`src/rtl/commfifo_h2d_arb.sv`:
```
`default_nettype none
// ============================================================================
//  Module   : commfifo_h2d_arb
//  Purpose  : Round-robin arbiter that shares the single h2d comm FIFO write
//             port between NCH host-side byte streams. Each grant emits one
//             header byte {4'hA, channel} and then forwards up to MAXBURST
//             data bytes from the granted channel before rotating.
//  Revision : 1.0 - initial release
// ----------------------------------------------------------------------------
//  Ports
//    i_clk            clock, all logic on the rising edge
//    i_reset          synchronous active-high reset
//    i_req_valid[NCH] per-channel byte available
//    i_req_data       per-channel byte, channel k at [8k+7:8k]
//    i_req_last[NCH]  per-channel end-of-packet marker (qualified by valid)
//    o_req_ready[NCH] per-channel byte accepted when valid & ready
//    o_fifo_wr        write strobe to the h2d FIFO
//    o_fifo_data      byte to the h2d FIFO
//    i_fifo_not_full  h2d FIFO has room
//    o_grant          currently granted channel
//    o_busy           high while sending a header or data
//  Build option
//    COMMFIFO_ARB_PRIO_EN : when defined, channel 0 has strict priority and
//                           the remaining channels rotate among themselves.
// ============================================================================
module commfifo_h2d_arb #(
    parameter int NCH      = 4,
    parameter int CHW      = 2,
    parameter int MAXBURST = 8
) (
    input  logic             i_clk,
    input  logic             i_reset,
    input  logic [NCH-1:0]   i_req_valid,
    input  logic [NCH*8-1:0] i_req_data,
    input  logic [NCH-1:0]   i_req_last,
    output logic [NCH-1:0]   o_req_ready,
    output logic             o_fifo_wr,
    output logic [7:0]       o_fifo_data,
    input  logic             i_fifo_not_full,
    output logic [CHW-1:0]   o_grant,
    output logic             o_busy
);

    localparam int CNTW = $clog2(MAXBURST + 1);

    localparam logic [1:0] c_ST_IDLE = 2'd0;
    localparam logic [1:0] c_ST_HDR  = 2'd1;
    localparam logic [1:0] c_ST_DATA = 2'd2;

`ifdef COMMFIFO_ARB_PRIO_EN
    localparam bit c_PRIO_EN = 1'b1;
`else
    localparam bit c_PRIO_EN = 1'b0;
`endif

    logic [1:0]      state_q,  state_d;
    logic [CHW-1:0]  rr_ptr_q, rr_ptr_d;
    logic [CHW-1:0]  grant_q,  grant_d;
    logic [CNTW-1:0] cnt_q,    cnt_d;

    logic            w_sel_found;
    logic [CHW-1:0]  w_sel;
    logic            w_cur_valid;
    logic            w_cur_last;
    logic [7:0]      w_cur_data;
    logic            w_xfer;
    logic [CNTW-1:0] w_cnt_inc;

    // Next-channel search starting one past the last served channel. In
    // priority mode channel 0 pre-empts the search and is excluded from it.
    always_comb begin
        w_sel_found = 1'b0;
        w_sel       = '0;
        if (c_PRIO_EN && i_req_valid[0]) begin
            w_sel_found = 1'b1;
        end else begin
            for (int i = 1; i <= NCH; i++) begin
                logic [CHW-1:0] w_idx;
                w_idx = CHW'((int'(rr_ptr_q) + i) % NCH);
                if (!w_sel_found && i_req_valid[w_idx] &&
                    !(c_PRIO_EN && (w_idx == '0))) begin
                    w_sel_found = 1'b1;
                    w_sel       = w_idx;
                end
            end
        end
    end

    assign w_cur_valid = i_req_valid[grant_q];
    assign w_cur_last  = i_req_last[grant_q];
    assign w_cur_data  = i_req_data[8*grant_q +: 8];
    assign w_cnt_inc   = cnt_q + CNTW'(1);

    always_comb begin
        state_d     = state_q;
        rr_ptr_d    = rr_ptr_q;
        grant_d     = grant_q;
        cnt_d       = cnt_q;
        o_fifo_wr   = 1'b0;
        o_fifo_data = 8'h00;
        o_req_ready = '0;
        w_xfer      = 1'b0;

        case (state_q)
            c_ST_IDLE: begin
                if (w_sel_found) begin
                    grant_d = w_sel;
                    state_d = c_ST_HDR;
                end
            end

            c_ST_HDR: begin
                o_fifo_wr   = i_fifo_not_full;
                o_fifo_data = {4'hA, 4'(grant_q)};
                if (i_fifo_not_full) begin
                    cnt_d   = '0;
                    state_d = c_ST_DATA;
                end
            end

            c_ST_DATA: begin
                o_req_ready[grant_q] = i_fifo_not_full;
                w_xfer               = w_cur_valid & i_fifo_not_full;
                o_fifo_wr            = w_xfer;
                o_fifo_data          = w_cur_data;
                if (w_xfer) begin
                    cnt_d = w_cnt_inc;
                end
                // A burst ends on last, on reaching MAXBURST, or on a bubble
                // from the requester while the FIFO could have accepted.
                if ((w_xfer && (w_cur_last || (w_cnt_inc == CNTW'(MAXBURST)))) ||
                    (i_fifo_not_full && !w_cur_valid)) begin
                    state_d = c_ST_IDLE;
                    if (!c_PRIO_EN || (grant_q != '0)) begin
                        rr_ptr_d = grant_q;
                    end
                end
            end

            default: state_d = c_ST_IDLE;
        endcase

        // A burst cut by reset must not leak another byte on the reset edge.
        if (i_reset) begin
            o_fifo_wr   = 1'b0;
            o_req_ready = '0;
        end
    end

    always_ff @(posedge i_clk) begin
        if (i_reset) begin
            state_q  <= c_ST_IDLE;
            rr_ptr_q <= CHW'(NCH - 1);
            grant_q  <= '0;
            cnt_q    <= '0;
        end else begin
            state_q  <= state_d;
            rr_ptr_q <= rr_ptr_d;
            grant_q  <= grant_d;
            cnt_q    <= cnt_d;
        end
    end

    assign o_grant = grant_q;
    assign o_busy  = (state_q != c_ST_IDLE);

endmodule
`default_nettype wire

```
`config.mk`:
```
export PLATFORM = ihp-sg13g2
export DESIGN_NAME = commfifo_h2d_arb
export DESIGN_NICKNAME = d
export VERILOG_FILES = /design/src/rtl/commfifo_h2d_arb.sv
export SDC_FILE = /design/constraint.sdc
export NUM_CORES = 1
export LEC_CHECK = 0
export ABC_AREA = 0
export BUFFER_PORTS_ARGS = -buffer_cell sg13g2_buf_1
export CORE_ASPECT_RATIO = 1.25
export CORE_MARGIN = 24
export CORE_UTILIZATION = 40
export CTS_BUF_LIST = sg13g2_buf_8 sg13g2_buf_16
export DETAILED_ROUTE_END_ITERATION = 12
export PLACE_DENSITY = 0.68
export SETUP_SLACK_MARGIN = 0.4
export SYNTH_ARGS = -nofsm -noshare
export SYNTH_HDL_FRONTEND = slang
export SYNTH_SLANG_ARGS = --single-unit
```
`constraint.sdc`:
```
create_clock -name i_clk -period 1.3 [get_ports i_clk]
set_clock_uncertainty 0.05 [all_clocks]
set_input_delay 0 -clock i_clk [delete_from_list [all_inputs] [get_ports i_clk]]
set_output_delay 0 -clock i_clk [all_outputs]
set_load 0.005 [all_outputs]
```
======== Word-level counts from Yosys, hierarchy flattened ========
Index checks and enable logic that the tools add are counted.
storage, ports and cells
  register bits ........................... 10
  latch bits .............................. 0
  memory bits (writable) .................. 0
  ROM bits ................................ 0
  input port bits ......................... 43
  output and inout bits ................... 16
  word-level logic and storage cells ...... 78
  memories ................................ 0
operators by class
  add/subtract/negate cells ............... 5
  multipliers ............................. 0
  div/mod/pow operators ................... 0
  order comparisons ....................... 6
  equality and inequality tests ........... 7
  shift-type cells ........................ 1
  muxes and demuxes ....................... 34
  bitwise operators ....................... 2
  reduce and logical (&&, ||, !) cells .... 19
operators with widths
  operator               count
  $shiftx A32 B6 Y8      1
  $mux W4                4
  $pmux W8 S2            1
  $lt A2 B3 Y1 const B   5
  $mux W2                7
  $bmux W1 S2            6
  $mux W1                12
  $ne A2 B2 Y1 const B   4
  $pmux W4 S2            1
  $logic_and A1 B1 Y1    6
  $pmux W2 S3            1
  $reduce_and A3 Y1      2
  $add A2 B1 Y2 const B  2
  $add A2 B2 Y2 const B  2
  $add A4 B1 Y4 const B  1
  $and A4 B4 Y4          1
  $eq A4 B4 Y1 const B   1
  $logic_not A1 Y1       4
  $reduce_and A2 Y1      2
  $reduce_bool A2 Y1     2
  $demux W1 S2           1
  $eq A2 B1 Y1 const B   1
  $eq A2 B2 Y1 const B   1
  $ge A2 B1 Y1 const B   1
  4 further kinds        5

======== Logic depth before layout (Yosys ltp) ========
Gate-level depths: netlist (run 1).
  depth in word-level cells ............... 15
  mapped depth ............................ 5
  depth with buffers taken out ............ 4

======== Worst setup path after synthesis (run 1) ========
No wires, ideal clock.
  path kind ............................... register to register
  from .................................... register grant_q[1], in the netlist o_grant[1]
  to ...................................... register cnt_q[2]
  setup time .............................. 0.126 ns
  data arrival time ....................... 0.851 ns
  data required time ...................... 1.124 ns
  slack ................................... 0.273 ns
  stages on the path, launching flop included .. 6
  buffers on the path ..................... 1
  period minus slack after synthesis ...... 1.027 ns
  cell sequence ........................... dfrbpq_1 buf_16 mux4_1 and4_1 a22oi_1 a21oi_1
between the ends
  cells in the longest elaborated chain, start to end .. 5
ends and longest elaborated chain
  element                             line  text
  start: declaration                  58    logic [CHW-1:0] grant_q, grant_d;
  start signal: assignment            159   grant_q <= grant_d;
  $bmux W1 S2                         89    assign w_cur_valid = i_req_valid[grant_q];
  $mux W1 (implied by the code)       89
  $and A1 B1 Y1                       123   w_xfer = w_cur_valid & i_fifo_not_full;
  $ne A2 B2 Y1 (no source line)       --
  $reduce_and A3 Y1 (no source line)  --
  end signal: assignment              160   cnt_q <= cnt_d;
  end: declaration                    59    logic [CNTW-1:0] cnt_q, cnt_d;
Every way passes these cells. The select of a mux whose other input is x is not followed.
A chain may end at the register's enable or synchronous reset.

======== Worst setup path in the final report (run 1) ========
  from .................................... register grant_q[1], in the netlist o_grant[1]
  to ...................................... register cnt_q[3]
The elaborated chain is that of the path after synthesis.

==> metrics.yaml, run 1 <==
die:
  number_of_core_rows: 20
  tapcell.inserted: 0
  io_pins: 59
  starting_density_of_the_core_pct: 41.7
  die-area_sq_um: 14100
  die_x_um: 111
  die_h_um: 127
  coreArea_sq_um: 4750
worst_hold_path:
  number_of_instances_on_the_worst_hold_path: 2
  hold_path_startpoint: "i_reset"
  hold_end: "o_grant[1]$_SDFFE_PP0P_"
  hold_path.class: "input port to flip-flop"
cts:
  clkTransAtPathRegs_ns: 0.03
  ctsLongestPathBuffers: 2
  clock_insertion_delay_at_the_later_pin_of_the_skew_report_ns: 0.13
  cts_inserted_buffers: 3
  clockRootBuffer: "sg13g2_buf_8"
  clkSinkCount: 10
  tritoncts: "done"
  htreeDepth: 1
worst_setup_path:
  endpoint_arrival_time_on_the_critical_path_ns: 1.00
  worst-r2r-setup-slack_ns: 0.23
  setup.worst_path.end_class: "flip-flop"
  r2r-start: "o_grant[1]$_SDFFE_PP0P_"
  critPathLaunchType: "flip-flop"
  path_class: "flip-flop to flip-flop"
  worstRegToRegCells: 4
  critPathRequiredTime_ns: 1.23
  cp_max_fo: 5
  timing.rr.end: "cnt_q[3]$_SDFFE_PP0P_"
yosys:
  yosys_cell_types: 29
  sequential_element_share_of_the_synthesized_area_pct: 24.7
  dominantRegCellSynth: "sg13g2_dfrbpq_1"
  post_synth.cell_area_avg_sq_um: 15.1
  synth_top_area_cell: "sg13g2_dfrbpq_1"
  synth.top_cells.by_area: "sg13g2_dfrbpq_1 25%, sg13g2_mux4_1 19%, sg13g2_a21oi_1 5.9%"
  netlist.area_leader.share_pct: 24.7
  synthCells: 131
  yosys_register_bits: 10
  syn-cell-area_sq_um: 1980
  synth_warnings: 1
timing:
  final_min_period_over_clock_period_pct: 82.6
  fmax_ghz: 0.931
  fanout_violations: 0
  setup_viol_count_final: 0
  rsz0062_at_grt: "true"
  slew-limit-headroom_pct: 89.8
  finalHoldWorstSlack_ns: 0.0800
  max_slew.worst_pin.slew_ns: 0.255
  timing.setup.tns_ns: 0
  final_hold_viol_count: 0
  min_period_ns: 1.07
  timing_max_transition_violations_final: 0
pwr:
  power_switching_share_pct: 24.0
  p_clk_share_pct: 25.0
  vdd.ir_drop.worst_mv: 4.73
  power_uw: 1060
  powerDensity_nw_per_um2: 355
  pwr-share-comb_pct: 33.0
  sequentialPowerShare_pct: 42.0
  power_report.internal_total_uw: 803
  power_switching_uw: 254
  cellLeakagePower_uw: 0.132
placed_design:
  port-buffer-count: 58
  gp_routability_congestion: 0.535
  detailedPlacementHpwl_mm: 4.95
route:
  drt_iter0_drc: 176
  postRouteWirelength_mm: 6.73
  metal3RoutedLength_mm: 2.03
  metal4_wirelength_um: 445
  detail_route.first_pass.iterations: 4
  vias_per_cell: 6.01
  ant_nets: 0
  route.detailed.wl_per_inst_um: 29.0
  drcViolationCount: 0
  vias: 1394
  post_route_metal2_wirelength_mm: 4.25
global_route:
  pin_count_of_the_biggest_net_entering_global_routing: 9
  antenna_found_initial: 0
  grt-ovfl-total: 0
  grt_pass1_wl_mm: 9.25
  total_global_routing_track_utilization_pct: 6.01
  first_global_vias: 1300
run_status:
  outcome: "completed"
layout:
  seqCellArea_sq_um: 497
  fillCellCount: 256
  multi_input_comb_area_sq_um: 1390
  layout-area-overhead-vs-synth_pct: 50.0
  antennaDiodeCount: 0
  post_route_cells_drive_above_1_share_pct: 23.3
  num-nets-final: 276
job:
  max-cap-violations: 0
## per-stage QoR
| stage | instance area (sq um) | utilization (%) | worst slack, ns | std cells |
|---|---|---|---|---|
| floorplan | 2050 | - | 0.318 | 140 |
| global placement | 2420 | 50.9 | 0.245 | 199 |
| detailed placement | 2420 | 50.9 | 0.199 | 199 |
| CTS | 2780 | 58.4 | 0.303 | 222 |
| global route | 2970 | 62.6 | 0.187 | 232 |
| finish | 2970 | 62.6 | 0.226 | 232 |
## flip-flops by register name, summed over array words and instances (netlist names)
signal / flops
cnt_q: 4
o_grant: 2
rr_ptr_q: 2
state_q: 2
## cell families after synthesis
kind of cell           after synthesis  share of synthesized area (%)
multiplexers                        13                           22.0
flip-flops                          10                           24.7
AO/OA/AOI/OAI                       32                           16.5
AND/OR/NAND/NOR                     60                           28.6
buffers and inverters               15                           7.87
other                                1                          0.366
## worst max-delay path, stage by stage (launching register included)
cell and delay [ns]:
sg13g2_dfrbpq_2 0.20, sg13g2_mux4_1 0.27, sg13g2_buf_2 0.12, sg13g2_nand4_1 0.12, sg13g2_a221oi_1 0.18
## area by class of cell
class,count,share of cell area (%)
Clock buffer,3,2.38
Clock inverter,1,0.183
Timing Repair Buffer,97,30.3
Tie cell,10,2.44
Sequential cell,10,16.7
Inverter,6,1.10
Multi-Input combinational cell,105,46.9
## synth_stat cells, types with 3 or more instances
| library cell | n |
|---|---|
| sg13g2_or2_1 | 4 |
| sg13g2_nor2_1 | 8 |
| sg13g2_buf_2 | 3 |
| sg13g2_nand2_1 | 6 |
| sg13g2_nor3_1 | 4 |
| sg13g2_mux4_1 | 10 |
| sg13g2_nor2b_1 | 9 |
| sg13g2_mux2_1 | 3 |
| sg13g2_and2_1 | 8 |
| sg13g2_a21o_1 | 5 |
| sg13g2_nand3_1 | 3 |
| sg13g2_inv_1 | 6 |
| sg13g2_nand4_1 | 4 |
| sg13g2_nand2b_1 | 3 |
| sg13g2_o21ai_1 | 8 |
| sg13g2_buf_1 | 3 |
| sg13g2_a21oi_1 | 13 |
| sg13g2_a22oi_1 | 4 |
| sg13g2_and3_1 | 3 |
| sg13g2_dfrbpq_1 | 10 |
## repair_timing
item | 4_1_cts | 5_1_grt
endpoints found under the setup margin | 22 | 22
pin swaps | 2 | 9
resized for setup | 33 | 24
gates cloned | 0 | 0
setup buffers | 19 | 10
hold buffers | 0 | 0
## power groups by stage
stage | Clock, uW | Combinational [uW] | Sequential, uW
2_1_floorplan | 0 | 187 | 436
3_3_place_gp | 0 | 242 | 447
3_5_place_dp | 0 | 249 | 448
4_1_cts | 264 | 303 | 445
5_1_grt | 281 | 374 | 446
6_report | 265 | 348 | 444
## cell usage in the layout (no fill, tap or decap), types with 2 or more instances in the layout
| master | count |
|---|---|
| sg13g2_buf_1 | 65 |
| sg13g2_buf_2 | 22 |
| sg13g2_a21oi_1 | 11 |
| sg13g2_mux4_1 | 10 |
| sg13g2_tiehi | 10 |
| sg13g2_buf_8 | 9 |
| sg13g2_nor2b_1 | 8 |
| sg13g2_o21ai_1 | 8 |
| sg13g2_inv_1 | 7 |
| sg13g2_and2_1 | 7 |
| sg13g2_dfrbpq_1 | 6 |
| sg13g2_a21o_1 | 5 |
| sg13g2_nand2_1 | 5 |
| sg13g2_a22oi_1 | 4 |
| sg13g2_or2_1 | 4 |
| sg13g2_nor2_2 | 4 |
| sg13g2_nor3_2 | 4 |
| sg13g2_nor2_1 | 4 |
| sg13g2_nand4_1 | 4 |
| sg13g2_dfrbpq_2 | 4 |
| sg13g2_nor2b_2 | 3 |
| sg13g2_and3_1 | 3 |
| sg13g2_nand3_1 | 3 |
| sg13g2_mux2_1 | 3 |
| sg13g2_nand2b_1 | 3 |
| sg13g2_buf_4 | 3 |
| sg13g2_nand3b_1 | 2 |
| sg13g2_and4_1 | 2 |
| sg13g2_a221oi_1 | 2 |
| sg13g2_a21oi_2 | 2 |
## routing by layer
metal,GRT usage (%),vias up,share of wire (%)
Metal3,6.98,61,30
Metal2,18.6,638,63
Metal4,0,0,6.6
Metal5,0,-,0
Metal1,-,695,-
## how the worst max path moves through the flow
stage | startpoint | end | slack (ns) | cells after the start
after floorplan | o_grant[1]$_SDFFE_PP0P_ | cnt_q[2]$_SDFFE_PP0P_ | 0.32 | 5
after global placement | o_grant[1]$_SDFFE_PP0P_ | o_fifo_data[5] | 0.25 | 5
after detailed placement | o_grant[1]$_SDFFE_PP0P_ | o_fifo_data[5] | 0.20 | 5
after CTS | o_grant[1]$_SDFFE_PP0P_ | cnt_q[3]$_SDFFE_PP0P_ | 0.30 | 4
after global routing | o_grant[1]$_SDFFE_PP0P_ | cnt_q[3]$_SDFFE_PP0P_ | 0.19 | 4
final | o_grant[1]$_SDFFE_PP0P_ | cnt_q[3]$_SDFFE_PP0P_ | 0.23 | 4
(Power assumes the default switching activity.)
==> inputs of run 2 (changes only) <==
==> constraint.sdc (replaced) <==
create_clock -name i_clk -period 1.04 [get_ports i_clk]
set_clock_uncertainty 0.05 [all_clocks]
set_input_delay 0 -clock i_clk [delete_from_list [all_inputs] [get_ports i_clk]]
set_output_delay 0 -clock i_clk [all_outputs]
set_load 0.005 [all_outputs]
==> run 2 against run 1 <==
  * Non-clock buffer count shrank 4
  * Largest cell class unchanged
  * Largest power group unchanged
  * Global-route usage grew 0.059 points
  * First-iteration DRC count shrank 40%
  * Sequential power grew 25%
  * Setup slack lost 0.19 ns
  * Critical endpoint is now rr_ptr_q[1]$_SDFFE_PP1P_
==> metrics.yaml, run 2 (synthesis results as in run 1) <==
run_status:
  outcome: "completed"
global_route:
  total_global_routing_track_utilization_pct: 6.07  # +0.059 points
  grtUsagemetal4_pct: 0.205  # +0.21 points
  grt-ovfl-total: 0  # unchanged
  use_metal3_pct: 6.67  # -0.31 points
  groute.layer.metal2.usage_pct: 19.1  # +0.48 points
  first_global_vias: 1288  # -0.92%
  pin_count_of_the_biggest_net_entering_global_routing: 9  # unchanged
  grt_pass1_wl_mm: 9.29  # +0.39%
  antenna_found_initial: 0  # unchanged
  global_route.peak_usage_layer: "Metal2"
placed_design:
  detailedPlacementHpwl_mm: 5.01  # +1.2%
  gp_routability_congestion: 0.499  # -6.8%
  port-buffer-count: 58  # unchanged
  placedCellCount: 204  # +2.5%
  place_area_sq_um: 2530  # +4.6%
worst_setup_path:
  path_class: "flip-flop to flip-flop"
  critPathRequiredTime_ns: 0.98  # -0.25 ns
  cp_top_family: "multiplexers"
  setup.worst_path.end_class: "flip-flop"
  crit_path_cell_trace: "buf_8 > buf_8 > mux4_1 > mux2_1 > nor3_2"
  cpPeakStageDelay_ns: 0.21  # -0.06 ns
  cp_max_fo: 4  # -1
  endpoint_arrival_time_on_the_critical_path_ns: 0.95  # -0.05 ns
  path_common_cell: "sg13g2_buf_8"
  worst_path_max_delay_cell: "sg13g2_mux4_1"
  cp_num_buf_inv: 2  # +1
  critPathLaunchType: "flip-flop"
layout:
  post_route_cells_drive_above_1_share_pct: 24.1  # +0.85 points
  seqCellArea_sq_um: 499  # +0.36%
  num-nets-final: 272  # -1.4%
  largest_reg_flops: 4  # unchanged
  multi_input_comb_area_sq_um: 1400  # +0.13%
  mostFrequentLayoutCells: "62 x sg13g2_buf_1, 22 x sg13g2_buf_2, 10 x sg13g2_mux4_1, 10 x sg13g2_a21oi_1, 10 x sg13g2_tiehi"
  layout-area-overhead-vs-synth_pct: 52.5
  antennaDiodeCount: 0  # unchanged
  fillCellCount: 252  # -1.6%
  final_cell_count_no_fill: 228  # -1.7%
  final_area_sq_um: 3020  # +1.7%
  layout_commonest_cell: "sg13g2_buf_1"
  max_flop_register: "cnt_q"
cts:
  ctsLongestPathBuffers: 2  # unchanged
  clkTransAtPathRegs_ns: 0.03  # about the same
  clkSinkCount: 10  # unchanged
  clock_insertion_delay_at_the_later_pin_of_the_skew_report_ns: 0.13  # about the same
  htreeDepth: 1  # unchanged
  cts_inserted_buffers: 3  # unchanged
  clockRootBuffer: "sg13g2_buf_8"
  tritoncts: "done"
route:
  vias: 1377  # -1.2%
  metal4_wirelength_um: 289  # -35%
  postRouteWirelength_mm: 6.35  # -5.6%
  drcViolationCount: 0  # unchanged
  route.detailed.wl_per_inst_um: 27.9  # -4.0%
  ant_nets: 0  # unchanged
  vias_per_cell: 6.04  # +0.51%
  drt_iter0_drc: 105  # -40%
  post_route_metal2_wirelength_mm: 4.18  # -1.7%
  detail_route.first_pass.iterations: 4  # unchanged
  metal3RoutedLength_mm: 1.88  # -7.4%
pwr:
  power_report.internal_total_uw: 1030  # +29%
  vdd.ir_drop.worst_mv: 6.21  # +31%
  pwr-share-comb_pct: 35.1  # +2.1 points
  power_uw: 1350  # +28%
  power_switching_share_pct: 23.3  # -0.69 points
  sequentialPowerShare_pct: 40.9  # -1.1 points
  power_switching_uw: 315  # +24%
  p_clk_share_pct: 24.0  # -1.0 points
  cellLeakagePower_uw: 0.130  # -1.4%
  powerDensity_nw_per_um2: 446  # +26%
die:
  starting_density_of_the_core_pct: 41.7  # unchanged
  tapcell.inserted: 0  # unchanged
  die_x_um: 111  # unchanged
  number_of_core_rows: 20  # unchanged
  coreArea_sq_um: 4750  # unchanged
  die-area_sq_um: 14100  # unchanged
  die_h_um: 127  # unchanged
  io_pins: 59  # unchanged
timing:
  final_min_period_over_clock_period_pct: 96.6  # +14 points
  fanout_violations: 0  # unchanged
  timing_max_transition_violations_final: 0  # unchanged
  slew-limit-headroom_pct: 89.4  # -0.42 points
  fmax_ghz: 0.996  # +7.0%
  final_hold_viol_count: 0  # unchanged
  max_slew.worst_pin.slew_ns: 0.266  # +0.0105 ns
  setup_viol_count_final: 0  # unchanged
  min_period_ns: 1.00  # -0.0699 ns
  rsz0062_at_grt: "true"
job:
  max-cap-violations: 0  # unchanged
worst_hold_path:
  hold_path.class: "input port to flip-flop"
==> run 2: path summary, 6_finish.rpt <==
path                      startpoint                  endpoint  slack (ns)  cells past startpoint
max          o_grant[1]$_SDFFE_PP0P_  rr_ptr_q[1]$_SDFFE_PP1P_        0.04                      5
min                          i_reset     cnt_q[2]$_SDFFE_PP0P_        0.07                      2
min reg2reg    cnt_q[3]$_SDFFE_PP0P_     cnt_q[3]$_SDFFE_PP0P_        0.28                      2
max reg2reg  o_grant[1]$_SDFFE_PP0P_  rr_ptr_q[1]$_SDFFE_PP1P_        0.04                      5
==> run 2: area by class of cell <==
class	instances	share of cell area, %
sequential	10	16.5
inverter	6	1.08
timing repair buffer	93	31.4
clock inverter	1	0.180
clock buffer	3	2.34
tie	10	2.40
multi-input combinational	105	46.1
==> run 2: per-stage QoR <==
| step | utilization, % | setup TNS, ns | setup WS, ns | hold slack [ns] |
|---|---|---|---|---|
| floorplan | - | 0 | 0.0579 | 0.0597 |
| global placement | 53.2 | 0 | 0.0712 | 0.198 |
| detailed placement | 53.2 | 0 | 0.0472 | 0.197 |
| CTS | 60.1 | 0 | 0.0548 | 0.0723 |
| global route | 63.6 | -0.00295 | -0.00295 | 0.0901 |
| finish | 63.6 | 0 | 0.0358 | 0.0681 |
==> run 2: timing repair <==
item | in CTS | in global routing
pin swaps | 9 | 10
gates resized for setup | 24 | 24
hold buffers | 0 | 0
setup buffers | 15 | 5
setup endpoints to repair | 26 | 25
==> run 2: routing by layer <==
layer | vias up | part of all wire [%]
Metal1 | 685 | -
Metal2 | 626 | 66
Metal3 | 66 | 30
Metal4 | 0 | 4.5
Metal5 | - | 0
==> run 2: power by group through the flow <==
stage	Clock (uW)	Combinational, uW	Sequential [uW]
6_report	324	474	553
4_1_cts	328	414	552
3_5_place_dp	0	346	560
2_1_floorplan	0	257	550
5_1_grt	344	506	555
3_3_place_gp	0	335	558
==> inputs of run 3 (changes only) <==
--- a/config.mk
+++ b/config.mk
@@ -8,7 +8,6 @@
 export ABC_AREA = 0
 export BUFFER_PORTS_ARGS = -buffer_cell sg13g2_buf_1
 export CORE_ASPECT_RATIO = 1.25
-export CORE_MARGIN = 24
 export CORE_UTILIZATION = 40
 export CTS_BUF_LIST = sg13g2_buf_8 sg13g2_buf_16
 export DETAILED_ROUTE_END_ITERATION = 12
==> run 3 against run 2 <==
  * The run now ends with negative setup slack unresolved
  * Clock-buffer cell count stayed put
  * Critical path depth is 1 higher
  * Clock power is essentially flat
  * Largest cell class unchanged
  * Global-route usage rose by 1.2 points
  * Worst hold slack better by 0.0094 ns
  * Fmax decreased by 3.9%
  * Critical path type is now flip-flop to output port
  * Combinational power decreased by 12%
==> metrics.yaml, run 3 (synthesis results as in run 1) <==
pwr:
  cellLeakagePower_uw: 0.133  # +2.2%
  powerDensity_nw_per_um2: 446  # about the same
  power_uw: 1300  # -4.0%
  vdd.ir_drop.worst_mv: 4.39  # -29%
timing:
  min_period_ns: 1.05  # +0.0408 ns
  timing_max_transition_violations_final: 0  # unchanged
  timing.setup.tns_ns: -0.00504  # -0.00504 ns
  final_worst_slack_ns: -0.00504  # -0.0408 ns
  final_min_period_over_clock_period_pct: 100  # +3.9 points
  rsz0062_at_grt: "true"
  slew-limit-headroom_pct: 89.2  # -0.18 points
  fanout_violations: 0  # unchanged
  setup_viol_count_final: 1  # +1
  final_hold_viol_count: 0  # unchanged
  max_slew.worst_pin.slew_ns: 0.270  # +0.00451 ns
  fmax_ghz: 0.957  # -3.9%
route:
  metal3RoutedLength_mm: 1.83  # -2.8%
  drt_iter0_drc: 131  # +25%
  ant_nets: 0  # unchanged
  route.detailed.wl_per_inst_um: 25.9  # -7.0%
  post_route_metal2_wirelength_mm: 3.63  # -13%
  top_signal_layer_used: "Metal5"
  drcViolationCount: 0  # unchanged
  vias_per_cell: 5.93  # -1.9%
  vias: 1351  # -1.9%
  metal4_wirelength_um: 440  # +52%
  detail_route.first_pass.iterations: 4  # unchanged
  postRouteWirelength_mm: 5.91  # -7.0%
worst_setup_path:
  worstRegToRegCells: 4  # -1
  logic_depth_of_the_worst_setup_path_including_buffers: 6  # +1
  path_class: "flip-flop to output port"
  cp_max_fo: 7  # +3
  endpoint_arrival_time_on_the_critical_path_ns: 1.00  # +0.05 ns
  timing.rr.end: "cnt_q[3]$_SDFFE_PP0P_"
  r2r-start: "o_grant[1]$_SDFFE_PP0P_"
  worst-r2r-setup-slack_ns: -0.005  # -0.04 ns
  crit_path_cell_trace: "buf_2 > buf_8 > buf_16 > mux4_1 > a21o_1 > buf_1"
  cpPeakStageDelay_ns: 0.22  # about the same
  cp_top_family: "buffers and inverters"
  setup.worst_path.end_class: "output port"
  worst_path_max_delay_cell: "sg13g2_mux4_1"
  cp_num_buf_inv: 4  # +2
  critPathLaunchType: "flip-flop"
  critPathRequiredTime_ns: 0.99  # about the same
run_status:
  violations: "negative setup slack"
  outcome: "finished, violations left"
layout:
  fillCellCount: 253  # +0.40%
  layout-area-overhead-vs-synth_pct: 46.6
  post_route_cells_drive_above_1_share_pct: 20.6  # -3.5 points
  layout_commonest_cell: "sg13g2_buf_1"
  mostFrequentLayoutCells: "72 x sg13g2_buf_1, 15 x sg13g2_buf_2, 10 x sg13g2_mux4_1, 10 x sg13g2_a21oi_1, 10 x sg13g2_tiehi"
  layout.core_utilization_pct: 61.6  # -2.0 points
  num-nets-final: 272  # unchanged
  final_cell_count_no_fill: 228  # unchanged
  largest_reg_flops: 4  # unchanged
  antennaDiodeCount: 0  # unchanged
  max_flop_register: "cnt_q"
global_route:
  antenna_found_initial: 0  # unchanged
  total_global_routing_track_utilization_pct: 7.24  # +1.2 points
  first_global_vias: 1264  # -1.9%
  pin_count_of_the_biggest_net_entering_global_routing: 9  # unchanged
  grt_pass1_wl_mm: 8.64  # -7.0%
  grt-ovfl-total: 0  # unchanged
job:
  max-cap-violations: 0  # unchanged
cts:
  clockRootBuffer: "sg13g2_buf_8"
  htreeDepth: 1  # unchanged
  ctsLongestPathBuffers: 2  # unchanged
  tritoncts: "done"
  cts-hold-fix-buffers: 0  # unchanged
  clkSinkCount: 10  # unchanged
  clock_insertion_delay_at_the_later_pin_of_the_skew_report_ns: 0.13  # about the same
  cts_inserted_buffers: 3  # unchanged
  clkTransAtPathRegs_ns: 0.03  # about the same
worst_hold_path:
  number_of_instances_on_the_worst_hold_path: 2  # unchanged
  hold_path.class: "input port to flip-flop"
  hold_path_startpoint: "i_reset"
  hold_end: "state_q[0]$_SDFFE_PP0P_"
die:
  starting_density_of_the_core_pct: 42.0  # +0.32 points
  die_h_um: 114  # -10%
  die_x_um: 98.0  # -12%
  coreArea_sq_um: 4720  # -0.76%
  io_pins: 59  # unchanged
  number_of_core_rows: 20  # unchanged
  tapcell.inserted: 0  # unchanged
  die-area_sq_um: 11100  # -21%
placed_design:
  gp_routability_congestion: 0.573  # +15%
  port-buffer-count: 58  # unchanged
  detailedPlacementHpwl_mm: 4.67  # -6.7%
  pre_cts_slack_ns: -0.0185  # -0.0657 ns
  placedCellCount: 204  # unchanged
-- run 3: cell count changes in the layout (fill, tap and decap cells not counted) --
cell,change
sg13g2_nor3_2,+1
sg13g2_buf_16,-3
sg13g2_nor3_1,-1
sg13g2_buf_2,-7
sg13g2_dfrbpq_1,-1
sg13g2_dfrbpq_2,+1
sg13g2_buf_1,+10
-- run 3: stage by stage --
stage                     hold slack [ns]  cell area, sq um
after detailed placement            0.188              2480
final                              0.0776              2910
after global routing               0.0916              2910
after global placement              0.191              2480
after CTS                          0.0629              2840
after floorplan                    0.0597              2150
-- run 3: where the power goes --
part	switching, uW	total, uW	internal (uW)
combinational	182	418	236
sequential	13.7	552	538
clock	110	326	215
total	306	1300	990
-- run 3: routing by layer --
layer   vias to the layer above  track usage (%)
Metal1                      685                -
Metal4                        4            0.363
Metal2                      591             22.6
Metal3                       71             8.11
Metal5                        -                0
-- run 3: worst max-delay path by stage --
stage | from | end | slack (ns)
final | o_grant[1]$_SDFFE_PP0P_ | o_fifo_data[7] | -0.005
after global routing | o_grant[1]$_SDFFE_PP0P_ | cnt_q[3]$_SDFFE_PP0P_ | -0.06
after floorplan | o_grant[1]$_SDFFE_PP0P_ | cnt_q[2]$_SDFFE_PP0P_ | 0.06
after detailed placement | o_grant[1]$_SDFFE_PP0P_ | cnt_q[0]$_SDFFE_PP0P_ | -0.02
after CTS | o_grant[1]$_SDFFE_PP0P_ | cnt_q[3]$_SDFFE_PP0P_ | -0.02
after global placement | o_grant[1]$_SDFFE_PP0P_ | cnt_q[1]$_SDFFE_PP0P_ | 0.03
-- run 3: cell type report --
class / instances / area (sq um) / area share (%)
multi-input combinational: 105 / 1400 / 48.3
timing repair buffer: 93 / 822 / 28.3
sequential: 10 / 501 / 17.2
tie: 10 / 72.6 / 2.50
clock buffer: 3 / 70.8 / 2.43
inverter: 6 / 32.7 / 1.12
clock inverter: 1 / 5.44 / 0.187
-- run 3: what timing repair did --
| action | CTS | global route |
|---|---|---|
| gates resized for setup | 31 | 9 |
| setup buffers | 15 | 5 |
| endpoints found under the setup margin | 24 | 24 |
| pin swaps | 4 | 10 |
